File: src/rtl/div_pkg.sv
// rtl/div_pkg.sv - constants shared by the M/N divider and its output monitor
// Holds the window length, expected edge count, legal period range, lock depth
// and the common counter width/type.
package div_pkg;
    localparam int CW = 8;
    typedef logic [CW-1:0] cnt_t;

    localparam int unsigned WIN       = 22;
    localparam int unsigned EXP_EDGES = 10;
    localparam int unsigned MIN_PER   = 2;
    localparam int unsigned MAX_PER   = 4;
    localparam int unsigned LOCK_WINS = 2;
endpackage

File: src/rtl/div_clk_monitor_if.sv
// rtl/div_clk_monitor_if.sv - signal bundle between divider-side stimulus and the monitor
// Inputs to monitor : div_clk (divider output), en (monitor enable), clr (sticky clear)
// Outputs of monitor: period_last, edge_cnt, win_done, period_err, count_err, locked
interface div_clk_monitor_if;
    logic               div_clk;
    logic               en;
    logic               clr;
    div_pkg::cnt_t      period_last;
    div_pkg::cnt_t      edge_cnt;
    logic               win_done;
    logic               period_err;
    logic               count_err;
    logic               locked;

    modport master (
        output div_clk, en, clr,
        input  period_last, edge_cnt, win_done, period_err, count_err, locked
    );

    modport slave (
        input  div_clk, en, clr,
        output period_last, edge_cnt, win_done, period_err, count_err, locked
    );
endinterface

File: src/rtl/edge_period_meter.sv
// rtl/edge_period_meter.sv - rising-edge detect and period measurement of div_clk
// clk_in/rst      : source clock, async active-low reset
// div_clk_i       : divider output, a flop on clk_in, so sampled directly
// en_i            : low forces the counter and first-rise state to zero
// rise_o          : combinational rising-edge strobe for the current cycle
// per_evt_o       : illegal period or stuck clock detected this cycle
// period_last_o   : most recent measured period in clk_in cycles
module edge_period_meter
    import div_pkg::*;
(
    input  logic clk_in,
    input  logic rst,
    input  logic div_clk_i,
    input  logic en_i,
    output logic rise_o,
    output logic per_evt_o,
    output cnt_t period_last_o
);
    localparam cnt_t MIN_C   = cnt_t'(MIN_PER);
    localparam cnt_t MAX_C   = cnt_t'(MAX_PER);
    localparam cnt_t STUCK_C = cnt_t'(MAX_PER + 1);
    localparam cnt_t ONE_C   = cnt_t'(1);

    logic div_q;
    cnt_t per_cnt_q, per_cnt_d;
    cnt_t period_last_q, period_last_d;
    logic first_rise_q, first_rise_d;
    logic rise, evt;

    assign rise = div_clk_i & ~div_q;

    always_comb begin
        per_cnt_d     = per_cnt_q;
        period_last_d = period_last_q;
        first_rise_d  = first_rise_q;
        evt           = 1'b0;
        if (!en_i) begin
            per_cnt_d    = '0;
            first_rise_d = 1'b0;
        end else if (rise) begin
            // per_cnt restarts at 1 so that at the next rise it equals the period.
            per_cnt_d    = ONE_C;
            first_rise_d = 1'b1;
            if (first_rise_q) begin
                period_last_d = per_cnt_q;
                evt           = (per_cnt_q < MIN_C) || (per_cnt_q > MAX_C);
            end
        end else begin
            if (per_cnt_q != '1) begin
                per_cnt_d = per_cnt_q + ONE_C;
            end
            // Matching exactly MAX+1 flags a stuck clock once, not every cycle.
            evt = first_rise_q && (per_cnt_q == STUCK_C);
        end
    end

    always_ff @(posedge clk_in or negedge rst) begin
        if (!rst) begin
            div_q         <= 1'b0;
            per_cnt_q     <= '0;
            period_last_q <= '0;
            first_rise_q  <= 1'b0;
        end else begin
            div_q         <= div_clk_i;
            per_cnt_q     <= per_cnt_d;
            period_last_q <= period_last_d;
            first_rise_q  <= first_rise_d;
        end
    end

    assign rise_o        = rise;
    assign per_evt_o     = evt;
    assign period_last_o = period_last_q;
endmodule

File: src/rtl/div_clk_monitor.sv
// rtl/div_clk_monitor.sv - window edge counting, sticky errors and lock for the M/N divider output
// clk_in/rst : source clock shared with the divider, async active-low reset
// mon        : slave side of div_clk_monitor_if (div_clk/en/clr in; status out)
module div_clk_monitor
    import div_pkg::*;
(
    input  logic             clk_in,
    input  logic             rst,
    div_clk_monitor_if.slave mon
);
    localparam cnt_t WIN_LAST = cnt_t'(WIN - 1);
    localparam cnt_t EXP_C    = cnt_t'(EXP_EDGES);
    localparam cnt_t LOCK_C   = cnt_t'(LOCK_WINS);
    localparam cnt_t ONE_C    = cnt_t'(1);

    if (WIN == 0 || WIN > 255 || EXP_EDGES > WIN) begin : g_cfg_check
        $error("div_clk_monitor: WIN must be 1..255 and EXP_EDGES <= WIN");
    end

    cnt_t win_cnt_q, win_cnt_d;
    cnt_t edge_acc_q, edge_acc_d;
    cnt_t edge_cnt_q, edge_cnt_d;
    cnt_t clean_cnt_q, clean_cnt_d;
    logic first_win_q, first_win_d;
    logic win_evt_q, win_evt_d;
    logic period_err_q, period_err_d;
    logic count_err_q, count_err_d;
    logic locked_q, locked_d;

    logic rise, per_evt, wrap, cnt_evt;
    cnt_t close_cnt, period_last;

    edge_period_meter u_meter (
        .clk_in        (clk_in),
        .rst           (rst),
        .div_clk_i     (mon.div_clk),
        .en_i          (mon.en),
        .rise_o        (rise),
        .per_evt_o     (per_evt),
        .period_last_o (period_last)
    );

    assign wrap      = mon.en && (win_cnt_q == WIN_LAST);
    // A rise in the wrap cycle belongs to the window that is closing.
    assign close_cnt = edge_acc_q + cnt_t'(rise);
    assign cnt_evt   = wrap && first_win_q && (close_cnt != EXP_C);

    always_comb begin
        win_cnt_d   = win_cnt_q;
        edge_acc_d  = edge_acc_q;
        edge_cnt_d  = edge_cnt_q;
        clean_cnt_d = clean_cnt_q;
        first_win_d = first_win_q;
        win_evt_d   = win_evt_q;
        // A new error beats a simultaneous clear.
        period_err_d = per_evt | (period_err_q & ~mon.clr);
        count_err_d  = cnt_evt | (count_err_q & ~mon.clr);
        if (!mon.en) begin
            win_cnt_d   = '0;
            edge_acc_d  = '0;
            clean_cnt_d = '0;
            first_win_d = 1'b0;
            win_evt_d   = 1'b0;
        end else begin
            win_cnt_d  = wrap ? '0 : win_cnt_q + ONE_C;
            edge_acc_d = wrap ? '0 : close_cnt;
            win_evt_d  = wrap ? 1'b0 : (win_evt_q | per_evt);
            if (wrap) begin
                edge_cnt_d  = close_cnt;
                first_win_d = 1'b1;
            end
            if (per_evt) begin
                clean_cnt_d = '0;
            end else if (wrap && first_win_q) begin
                if (cnt_evt || win_evt_q) begin
                    clean_cnt_d = '0;
                end else if (clean_cnt_q != LOCK_C) begin
                    clean_cnt_d = clean_cnt_q + ONE_C;
                end
            end
        end
        locked_d = (clean_cnt_d == LOCK_C);
    end

    always_ff @(posedge clk_in or negedge rst) begin
        if (!rst) begin
            win_cnt_q    <= '0;
            edge_acc_q   <= '0;
            edge_cnt_q   <= '0;
            clean_cnt_q  <= '0;
            first_win_q  <= 1'b0;
            win_evt_q    <= 1'b0;
            period_err_q <= 1'b0;
            count_err_q  <= 1'b0;
            locked_q     <= 1'b0;
        end else begin
            win_cnt_q    <= win_cnt_d;
            edge_acc_q   <= edge_acc_d;
            edge_cnt_q   <= edge_cnt_d;
            clean_cnt_q  <= clean_cnt_d;
            first_win_q  <= first_win_d;
            win_evt_q    <= win_evt_d;
            period_err_q <= period_err_d;
            count_err_q  <= count_err_d;
            locked_q     <= locked_d;
        end
    end

    assign mon.period_last = period_last;
    assign mon.edge_cnt    = edge_cnt_q;
    assign mon.win_done    = wrap;
    assign mon.period_err  = period_err_q;
    assign mon.count_err   = count_err_q;
    assign mon.locked      = locked_q;
endmodule

File: src/flat_wrapper.sv
// flat-port wrapper written by rule: the top's interface ports become plain ports
module div_clk_monitor_flat import div_pkg::*;
  (clk_in, rst, mon_div_clk, mon_en, mon_clr, mon_period_last, mon_edge_cnt, mon_win_done, mon_period_err, mon_count_err, mon_locked);
  div_clk_monitor_if mon_i ();
  input  logic clk_in;
  input  logic rst;
  input wire logic [$bits(mon_i.div_clk)-1:0] mon_div_clk;
  input wire logic [$bits(mon_i.en)-1:0] mon_en;
  input wire logic [$bits(mon_i.clr)-1:0] mon_clr;
  output wire logic [$bits(mon_i.period_last)-1:0] mon_period_last;
  output wire logic [$bits(mon_i.edge_cnt)-1:0] mon_edge_cnt;
  output wire logic [$bits(mon_i.win_done)-1:0] mon_win_done;
  output wire logic [$bits(mon_i.period_err)-1:0] mon_period_err;
  output wire logic [$bits(mon_i.count_err)-1:0] mon_count_err;
  output wire logic [$bits(mon_i.locked)-1:0] mon_locked;
  assign mon_i.div_clk = mon_div_clk;
  assign mon_i.en = mon_en;
  assign mon_i.clr = mon_clr;
  assign mon_period_last = mon_i.period_last;
  assign mon_edge_cnt = mon_i.edge_cnt;
  assign mon_win_done = mon_i.win_done;
  assign mon_period_err = mon_i.period_err;
  assign mon_count_err = mon_i.count_err;
  assign mon_locked = mon_i.locked;
  div_clk_monitor u_core (.clk_in(clk_in), .rst(rst), .mon(mon_i));
endmodule
File: config.mk
export PLATFORM = asap7
export DESIGN_NAME = div_clk_monitor_flat
export DESIGN_NICKNAME = d
export VERILOG_FILES = /design/src/rtl/div_pkg.sv /design/src/rtl/div_clk_monitor_if.sv /design/src/rtl/edge_period_meter.sv /design/src/rtl/div_clk_monitor.sv /design/src/flat_wrapper.sv
export SDC_FILE = /design/constraint.sdc
export NUM_CORES = 1
export LEC_CHECK = 0
export BUFFER_PORTS_ARGS = -buffer_cell BUFx3_ASAP7_75t_R
export CORE_MARGIN = 1
export CORE_UTILIZATION = 30
export CORNER = TC
export CTS_BUF_LIST = BUFx4_ASAP7_75t_R
export DETAILED_ROUTE_END_ITERATION = 8
export PLACE_DENSITY = 0.53
export SLEW_MARGIN = 15
export SYNTH_ARGS = -nofsm -noshare
export SYNTH_HDL_FRONTEND = slang
export SYNTH_HIERARCHICAL = 1
export SYNTH_MINIMUM_KEEP_SIZE = 0
export SYNTH_SLANG_ARGS = --single-unit
File: constraint.sdc
# times in ps, capacitances in fF
create_clock -name clk_in -period 460 [get_ports clk_in]
set_clock_uncertainty 10 [all_clocks]
set_input_delay 92 -clock clk_in [delete_from_list [all_inputs] [get_ports clk_in]]
set_output_delay 92 -clock clk_in [all_outputs]
set_load 0.5 [all_outputs]
==> run metrics, run 1 <==
total CTS buffers=5; clock-pin slew on the worst setup and hold paths=30 ps; count of endpoints failing setup in the final report=0; CTS tree=done; Register-to-Register Path Depth=8; total power=0.214 mW; Horiz. Die Dim=13.9 um; RSZ-0062 raised after global routing=no; proportion of synthesized chip area in sequential cells=49.1%; number of violations of the max-capacitance limit=0; transition time of the tightest slew-check pin=176 ps; total clock sinks=55; Post-Route Setup TNS=0 ps; deepest clock path buffer count=2; count of cells resized by post-cts repair=0; M2 layer wirelength in the final routing=329 um; placed wire-length estimate after detailed placement=530 um; CORE AREA=137 um2; Final Cycle Share=87.6%; CTS Hold Buffers Added=0; largest cells by area after synthesis=DFFASRHQNx1_ASAP7_75t_R 49%, INVx1_ASAP7_75t_R 4.5%, XNOR2x2_ASAP7_75t_R 4.2%; Reg-to-Reg End=u_core/mon.locked; relative contribution of the clock network to total power=32.7%; count of port buffers added during placement=24; capturing element type of the critical path=primary output; unique cell type count in the Yosys netlist=37; placed inst area=48.4 um2; number of instances on the worst hold path=1; max-slew violation count=0; pin count of the biggest net entering global routing=56; worst hold path endpoint=u_core/u_meter/div_q; share of post-route cells with drive strength above 1=26.2%; outcome=complete, no violations; vertical die dimension=13.9 um; Peak VDD IR=1.29 mV; cell area power density=4340 nW/um2; number of antenna cells inserted=0; standby leakage power=35.0 nW; relative contribution of combinational cells to total power=17.2%; flop-to-flop setup slack=82 ps; drt pass-1 iters=4; sequential share of power=50.1%; cells after synthesis=286; class of the most critical setup path=flip-flop to primary output; dominant cell type by area after synthesis=DFFASRHQNx1_ASAP7_75t_R; Setup Buffers After CTS=0; Remaining DRCs=0; Filler cells=683; initial cell density of the core=30.9%; Worst Slack Setup Final=57.2 ps; synthesis-to-finish area growth=15.7%; htree depth=2; Max Clk Rate=2480 MHz; synthesis-stage register bit count=55; M3 layer wire length in the routed design=344 um; M4 wire length=43 um; switching power=0.0671 mW; Worst-Skew Late Latency=61 ps; pre-CTS setup slack=67.3 ps; Syn Std Cell Area=42.5 um2; kind of start point of the critical path=flip-flop; average wire per standard cell=1.64 um; area of the die=193 um2; leading post-synthesis cells by instance count=55 x DFFASRHQNx1_ASAP7_75t_R, 44 x INVx1_ASAP7_75t_R, 19 x NAND2x1_ASAP7_75t_R; CP required=358 ps; class of the worst hold path=input pin to flip-flop; Overflow after GRT=0; vias in the first global route=2439; via density per instance=5.97; internal power=0.146 mW; Net count, final=366; CTS Root Buffer Type=BUFx4_ASAP7_75t_R; worst max-slew margin expressed relative to the limit=44.9%; minimum hold slack=20.6 ps; final RePlAce weighted congestion=0.524; reg2reg start=u_core/u_meter/per_cnt_q[6]; area share of the largest cell type after synthesis=49.1%; Synth warnings=34; top-count cell post-synth=DFFASRHQNx1_ASAP7_75t_R; area of all placed cells without fillers=49.1 um2; total number of vias=2676; Synth Area per Inst=0.149 um2; number of routed nets with antenna violations=0; initial detailed-routing violation count=36; minimum period implied by the final worst setup slack=403 ps; peak fanout along the critical path=11; flip-flop cell with the highest count after synthesis=DFFASRHQNx1_ASAP7_75t_R; post-detailed-routing wire length=734 um; global-route wire length before repair=1.21 mm; endpoint arrival time on the critical path=301 ps; proportion of total power due to net switching=31.4%; I/O Pins=25; number of rows created at floorplan=43; share of synthesized flip-flops with an asynchronous set or reset=100%; total global-route track usage=4.85%; min-delay src=mon_div_clk; count of final hold-check violations=0
## sequential cells by signal, summed over array words and instances (netlist names), 8 cells and up
signal,cells
u_core/mon.edge_cnt,8
u_core/u_meter/per_cnt_q,8
u_core/win_cnt_q,8
u_core/u_meter/period_last_o,8
u_core/edge_acc_q,8
u_core/clean_cnt_q,8
## critical path, cell delays in order (launching register included)
cell and delay, ps:
DFFASRHQNx1_ASAP7_75t_R 76, INVx1_ASAP7_75t_R 14, OR4x1_ASAP7_75t_R 77, NOR2x1_ASAP7_75t_R 25
AND2x2_ASAP7_75t_R 29, BUFx3_ASAP7_75t_R 18
## cells by family after synthesis
| family | synth area share [%] |
|---|---|
| compound gates | 12.5 |
| xor+xnor | 5.70 |
| fa+ha+maj | 0.309 |
| buf+inv | 7.90 |
| flops | 49.1 |
| other cells | 0.206 |
| simple gates | 24.3 |
## layout make-up
| cell class | instances | area (um2) | area share [%] |
|---|---|---|---|
| multi-input combinational | 171 | 18.2 | 37.0 |
| timing repair buffer | 28 | 2.45 | 4.98 |
| sequential | 55 | 20.8 | 42.4 |
| tie | 55 | 2.41 | 4.89 |
| tap | 86 | 2.51 | 5.10 |
| clock buffer | 6 | 0.612 | 1.25 |
| clock inverter | 2 | 0.146 | 0.297 |
| inverter | 45 | 2.00 | 4.06 |
## layer usage
layer	share of wire, %	GRT usage (%)	up-vias
M4	5.9	1.62	17
M6	0	0	0
M1	-	-	1036
M7	0	0	-
M2	45	11.8	1521
M5	2.3	1.71	0
M3	47	8.82	102
## power by group through the flow
| stage | sequential, mW | clock, mW | combinational (mW) |
|---|---|---|---|
| floorplan | 0.109 | 0 | 0.0234 |
| global placement | 0.110 | 0 | 0.0369 |
| detailed placement | 0.110 | 0 | 0.0368 |
| CTS | 0.107 | 0.0721 | 0.0371 |
| global route | 0.107 | 0.0764 | 0.0391 |
| finish | 0.107 | 0.0698 | 0.0367 |
## worst max-delay path by stage
stage                        start           endpoint  slack [ps]  cells after the start
3_5_place_dp           mon_div_clk  u_core/mon.locked          67                      9
4_1_cts        u_core/win_cnt_q[1]       mon_win_done          52                      5
5_1_grt        u_core/win_cnt_q[1]       mon_win_done          39                      5
3_3_place_gp           mon_div_clk  u_core/mon.locked          71                      9
6_report       u_core/win_cnt_q[1]       mon_win_done          57                      5
2_1_floorplan          mon_div_clk  u_core/mon.locked          38                     11
## cell usage in the layout, fill, tap and decap left out
cell	instances
BUFx4_ASAP7_75t_R	6
INVx4_ASAP7_75t_R	1
OA211x2_ASAP7_75t_R	4
AND5x2_ASAP7_75t_R	1
INVx2_ASAP7_75t_R	1
AND3x1_ASAP7_75t_R	15
OA33x2_ASAP7_75t_R	1
OA21x2_ASAP7_75t_R	13
INVx1_ASAP7_75t_R	44
MAJx2_ASAP7_75t_R	1
INVx3_ASAP7_75t_R	1
XNOR2x2_ASAP7_75t_R	11
AOI21x1_ASAP7_75t_R	2
AO21x1_ASAP7_75t_R	16
NAND2x1_ASAP7_75t_R	19
AND2x2_ASAP7_75t_R	13
OR4x1_ASAP7_75t_R	14
AO211x2_ASAP7_75t_R	1
NOR3x1_ASAP7_75t_R	2
OAI21x1_ASAP7_75t_R	5
AND5x1_ASAP7_75t_R	3
OR5x1_ASAP7_75t_R	2
AO21x2_ASAP7_75t_R	1
AOI211x1_ASAP7_75t_R	4
DFFASRHQNx1_ASAP7_75t_R	55
XOR2x2_ASAP7_75t_R	3
AND4x1_ASAP7_75t_R	2
OR2x4_ASAP7_75t_R	1
AO32x1_ASAP7_75t_R	1
XNOR2x1_ASAP7_75t_R	1
TIEHIx1_ASAP7_75t_R	55
OR2x2_ASAP7_75t_R	7
OR3x1_ASAP7_75t_R	15
NOR2x1_ASAP7_75t_R	12
NOR3x2_ASAP7_75t_R	1
BUFx3_ASAP7_75t_R	28
## metrics by stage
stage                     utilization (%)  cells
after floorplan                         -    339
after global placement               35.2    440
after detailed placement             35.2    440
after CTS                            35.8    448
after global routing                 35.8    448
final                                35.8    448
Power figures use the tool's default switching activity.
==> inputs of run 2 (changes only) <==
Settings changed: CORE_UTILIZATION 30 to 55, PLACE_DENSITY 0.53 to 0.81.
==> run 2 against run 1 <==
Compared with the run above:
- total power down 1.2%
- clock-buffer cell count unchanged
- clock power down 3.7%
- setup slack better by 5.1 ps
==> run metrics, run 2 (synthesized netlist as in run 1, its figures left out) <==
outcome=complete, no violations; count of final hold-check violations=0; endpoint arrival time on the critical path=296 ps; area of the die=116 um2; commonest non-fill, non-tap cells in the layout=55 x DFFASRHQNx1_ASAP7_75t_R, 55 x TIEHIx1_ASAP7_75t_R, 44 x INVx1_ASAP7_75t_R; sequence of cells on the critical path=INVx1 -> OR4x1 -> NOR2x1 -> AND2x2 -> BUFx3; Peak VDD IR=1.49 mV; deepest clock path buffer count=2; kind of start point of the critical path=flip-flop; Final Cycle Share=86.4%; Setup Buffers After CTS=0; vias in the first global route=2368; count of port buffers added during placement=24; average wire per standard cell=1.58 um; class of the worst hold path=input pin to flip-flop; standby leakage power=34.7 nW; total CTS buffers=5; CTS Root Buffer Type=BUFx4_ASAP7_75t_R; count of endpoints failing setup in the final report=0; peak fanout along the critical path=11; capturing element type of the critical path=primary output; class of the most critical setup path=flip-flop to primary output; drt pass-1 iters=3; pin count of the biggest net entering global routing=56; initial detailed-routing violation count=89; via density per instance=6.49; CORE AREA=75.6 um2; placed wire-length estimate after detailed placement=489 um; total power=0.211 mW; timing endpoint of the critical path=mon_win_done; transition time of the tightest slew-check pin=175 ps; share of the core filled with cells=64.0%; total clock sinks=55; share of post-route cells with drive strength above 1=25.8%; Horiz. Die Dim=10.8 um; CTS Hold Buffers Added=0; max-slew violation count=0; flop-to-flop setup slack=76 ps; htree depth=2; worst max-slew margin expressed relative to the limit=45.4%; initial cell density of the core=56.2%; vertical die dimension=10.8 um; number of violations of the max-capacitance limit=0; total global-route track usage=7.56%; number of routed nets with antenna violations=0; library cell contributing the largest single delay on the critical path=DFFASRHQNx1_ASAP7_75t_R; Max Clk Rate=2510 MHz; Overflow after GRT=0; Post-Route Setup TNS=0 ps; CP required=358 ps; Crit path largest cell delay=76 ps; I/O Pins=25; Remaining DRCs=0; reg2reg start=u_core/u_meter/per_cnt_q[5]; Worst-Skew Late Latency=59 ps; beginning of the critical path=u_core/win_cnt_q[1]; synthesis-to-finish area growth=13.8%; number of rows created at floorplan=32; total number of vias=2750; cell area power density=4360 nW/um2; post-detailed-routing wire length=670 um; Reg-to-Reg End=u_core/mon.locked; clock-pin slew on the worst setup and hold paths=28 ps; CTS tree=done; final RePlAce weighted congestion=0.533; count of cells resized by post-cts repair=0; number of antenna cells inserted=0; Worst Slack Setup Final=62.4 ps; global-route wire length before repair=1.12 mm; Net count, final=365; Register-to-Register Path Depth=8; RSZ-0062 raised after global routing=no; minimum period implied by the final worst setup slack=398 ps; pre-CTS setup slack=69.5 ps
==> run 2: changes by cell type in the layout (fill, tap and decap cells not counted), sizes merged <==
| cell | change |
|---|---|
| INV | -1 |
| BUF | -1 |
==> run 2: worst min-delay path by stage <==
stage                               startpoint                   end  slack [ps]  cells after the start
after floorplan           u_core/mon.count_err  u_core/mon.count_err          57                      2
after global placement    u_core/mon.count_err  u_core/mon.count_err          59                      2
after detailed placement  u_core/mon.count_err  u_core/mon.count_err          59                      2
after CTS                          mon_div_clk  u_core/u_meter/div_q          20                      1
after global routing               mon_div_clk  u_core/u_meter/div_q          17                      1
final                              mon_div_clk  u_core/u_meter/div_q          21                      1
==> run 2: final cells by class <==
type                       instances  area, um2
tie                               55       2.41
clock buffer                       6      0.612
inverter                          45       2.00
sequential                        55       20.8
fill                             405       27.2
tap                               64       1.87
multi-input combinational        171       18.2
timing repair buffer              27       2.36
clock inverter                     1     0.0729
==> run 2: metrics by stage <==
| step | hold slack [ps] | std cells | cell area [um2] |
|---|---|---|---|
| after floorplan | 57.4 | 339 | 44.8 |
| after global placement | 59.1 | 417 | 47.7 |
| after detailed placement | 59.2 | 417 | 47.7 |
| after CTS | 20.2 | 424 | 48.3 |
| after global routing | 16.9 | 424 | 48.3 |
| final | 21.4 | 424 | 48.3 |
==> run 2: worst max-delay path, delay by kind of cell, from the launching register on <==
family                 cells  cell delay (ps)
flip-flops                 1               76
buffers and inverters      2               31
AND/OR/NAND/NOR            3              128
==> run 2: layer usage <==
metal,vias to the layer above,track usage (%),wire length (um)
M7,-,0,0
M3,158,13.9,315
M4,17,2.28,65
M2,1542,19.2,274
M5,0,2.11,14
M1,1033,-,-
M6,0,0,0
==> run 2: report_power, final <==
| part | internal [mW] | switching (mW) |
|---|---|---|
| sequential | 0.103 | 0.00418 |
| clock | 0.0247 | 0.0426 |
| combinational | 0.0183 | 0.0185 |
==> inputs of run 3 (changes only) <==
Settings changed: PLACE_DENSITY 0.81 to 0.74.
==> run 3 against run 2 <==
Compared with the run above:
- wire length is 2.7% higher
- highest routed layer unchanged
- critical path type unchanged
- sequential share of layout area down 0.065 points
- setup slack lost 7.2 ps
- sequential cell count stayed put
==> run metrics, run 3 (synthesized netlist as in run 1, its figures left out) <==
cell area power density=4410 nW/um2; number of violations of the max-capacitance limit=0; synthesis-to-finish area growth=14.0%; kind of start point of the critical path=flip-flop; initial cell density of the core=56.2%; class of the worst hold path=input pin to flip-flop; number of antenna cells inserted=0; number of routed nets with antenna violations=0; capturing element type of the critical path=primary output; vertical die dimension=10.8 um; I/O Pins=25; total number of vias=2716; standby leakage power=34.8 nW; CTS Root Buffer Type=BUFx4_ASAP7_75t_R; number of rows created at floorplan=32; drt pass-1 iters=4; count of endpoints failing setup in the final report=0; count of final hold-check violations=0; library cell contributing the largest single delay on the critical path=DFFASRHQNx1_ASAP7_75t_R; pin count of the biggest net entering global routing=56; area of the die=116 um2; sequence of cells on the critical path=INVx1 -> OR4x1 -> NOR2x1 -> AND2x2 -> BUFx3; final RePlAce weighted congestion=0.535; transition time of the tightest slew-check pin=164 ps; minimum period implied by the final worst setup slack=405 ps; total global-route track usage=7.76%; clock-pin slew on the worst setup and hold paths=32 ps; post-detailed-routing wire length=688 um; CP required=358 ps; endpoint arrival time on the critical path=303 ps; Horiz. Die Dim=10.8 um; Overflow after GRT=0; total CTS buffers=5; Post-Route Setup TNS=0 ps; share of post-route cells with drive strength above 1=26.0%; total clock sinks=55; outcome=complete, no violations; worst max-slew margin expressed relative to the limit=48.6%; post-placement cell count=417; Final Cycle Share=88.0%; RSZ-0062 raised after global routing=no; Remaining DRCs=0; CTS Hold Buffers Added=0; Crit path largest cell delay=78 ps; average wire per standard cell=1.62 um; final instance count without filler cells=425; CORE AREA=75.6 um2; commonest non-fill, non-tap cells in the layout=55 x DFFASRHQNx1_ASAP7_75t_R, 55 x TIEHIx1_ASAP7_75t_R, 44 x INVx1_ASAP7_75t_R; initial detailed-routing violation count=110; vias in the first global route=2464; count of cells resized by post-cts repair=0; htree depth=2; Peak VDD IR=1.64 mV; count of port buffers added during placement=24; CTS tree=done; Worst-Skew Late Latency=60 ps; Setup Buffers After CTS=0; global-route wire length before repair=1.15 mm; max-slew violation count=0; Max Clk Rate=2470 MHz; via density per instance=6.39; deepest clock path buffer count=2; Net count, final=365; class of the most critical setup path=flip-flop to primary output; placed wire-length estimate after detailed placement=509 um; peak fanout along the critical path=11
==> run 3: power by group <==
group | internal [mW] | switching, mW | leakage [nW]
clock network | 0.0230 | 0.0466 | 0.878
logic | 0.0183 | 0.0186 | 25.2
registers | 0.103 | 0.00434 | 8.70
total | 0.144 | 0.0696 | 34.8
==> run 3: path summary, 6_finish.rpt <==
kind	slack [ps]	end	depth (start not counted)	startpoint
worst max register to register	76	u_core/mon.locked	8	u_core/u_meter/per_cnt_q[5]
worst max-delay path	55	mon_win_done	5	u_core/win_cnt_q[1]
worst min-delay path	19	u_core/u_meter/div_q	1	mon_div_clk
worst min register to register	59	u_core/mon.count_err	2	u_core/mon.count_err
max in group asynchronous	358	u_core/edge_acc_q[7]	1	rst
min in group asynchronous	43	u_core/win_cnt_q[6]	1	rst
==> run 3: cell type report <==
cell class / count / area (um2)
Clock buffer: 5 / 0.510
Clock inverter: 3 / 0.248
Fill cell: 421 / 27.2
Inverter: 45 / 2.00
Multi-Input combinational cell: 171 / 18.2
Sequential cell: 55 / 20.8
Tap cell: 64 / 1.87
Tie cell: 55 / 2.41
Timing Repair Buffer: 27 / 2.36
==> run 3: critical path: cells and delay by family (launching register included) <==
family	cells	cell delay [ps]
flip-flops	1	78
buffers and inverters	2	32
AND/OR/NAND/NOR	3	132
==> run 3: through the flow <==
stage	util [%]	power, mW	setup slack, ps	hold WS, ps	instance area (um2)
after global routing	64.1	0.220	45.4	17.1	48.4
final	64.1	0.214	55.2	19.0	48.4
after global placement	63.1	0.147	73.9	59.3	47.7
after floorplan	-	0.133	38.4	57.4	44.8
after detailed placement	63.1	0.147	67.1	60.1	47.7
after CTS	64.1	0.214	55.7	18.4	48.4
==> run 3: per-layer routing <==
metal / share of wire, % / track usage (%) / up-vias / wire, um
M1: - / - / 1034 / -
M2: 40 / 19.4 / 1512 / 277
M3: 47 / 14.5 / 154 / 323
M4: 10 / 2.35 / 16 / 69
M5: 2.5 / 2.15 / 0 / 17
M6: 0 / 0 / 0 / 0
M7: 0 / 0 / - / 0
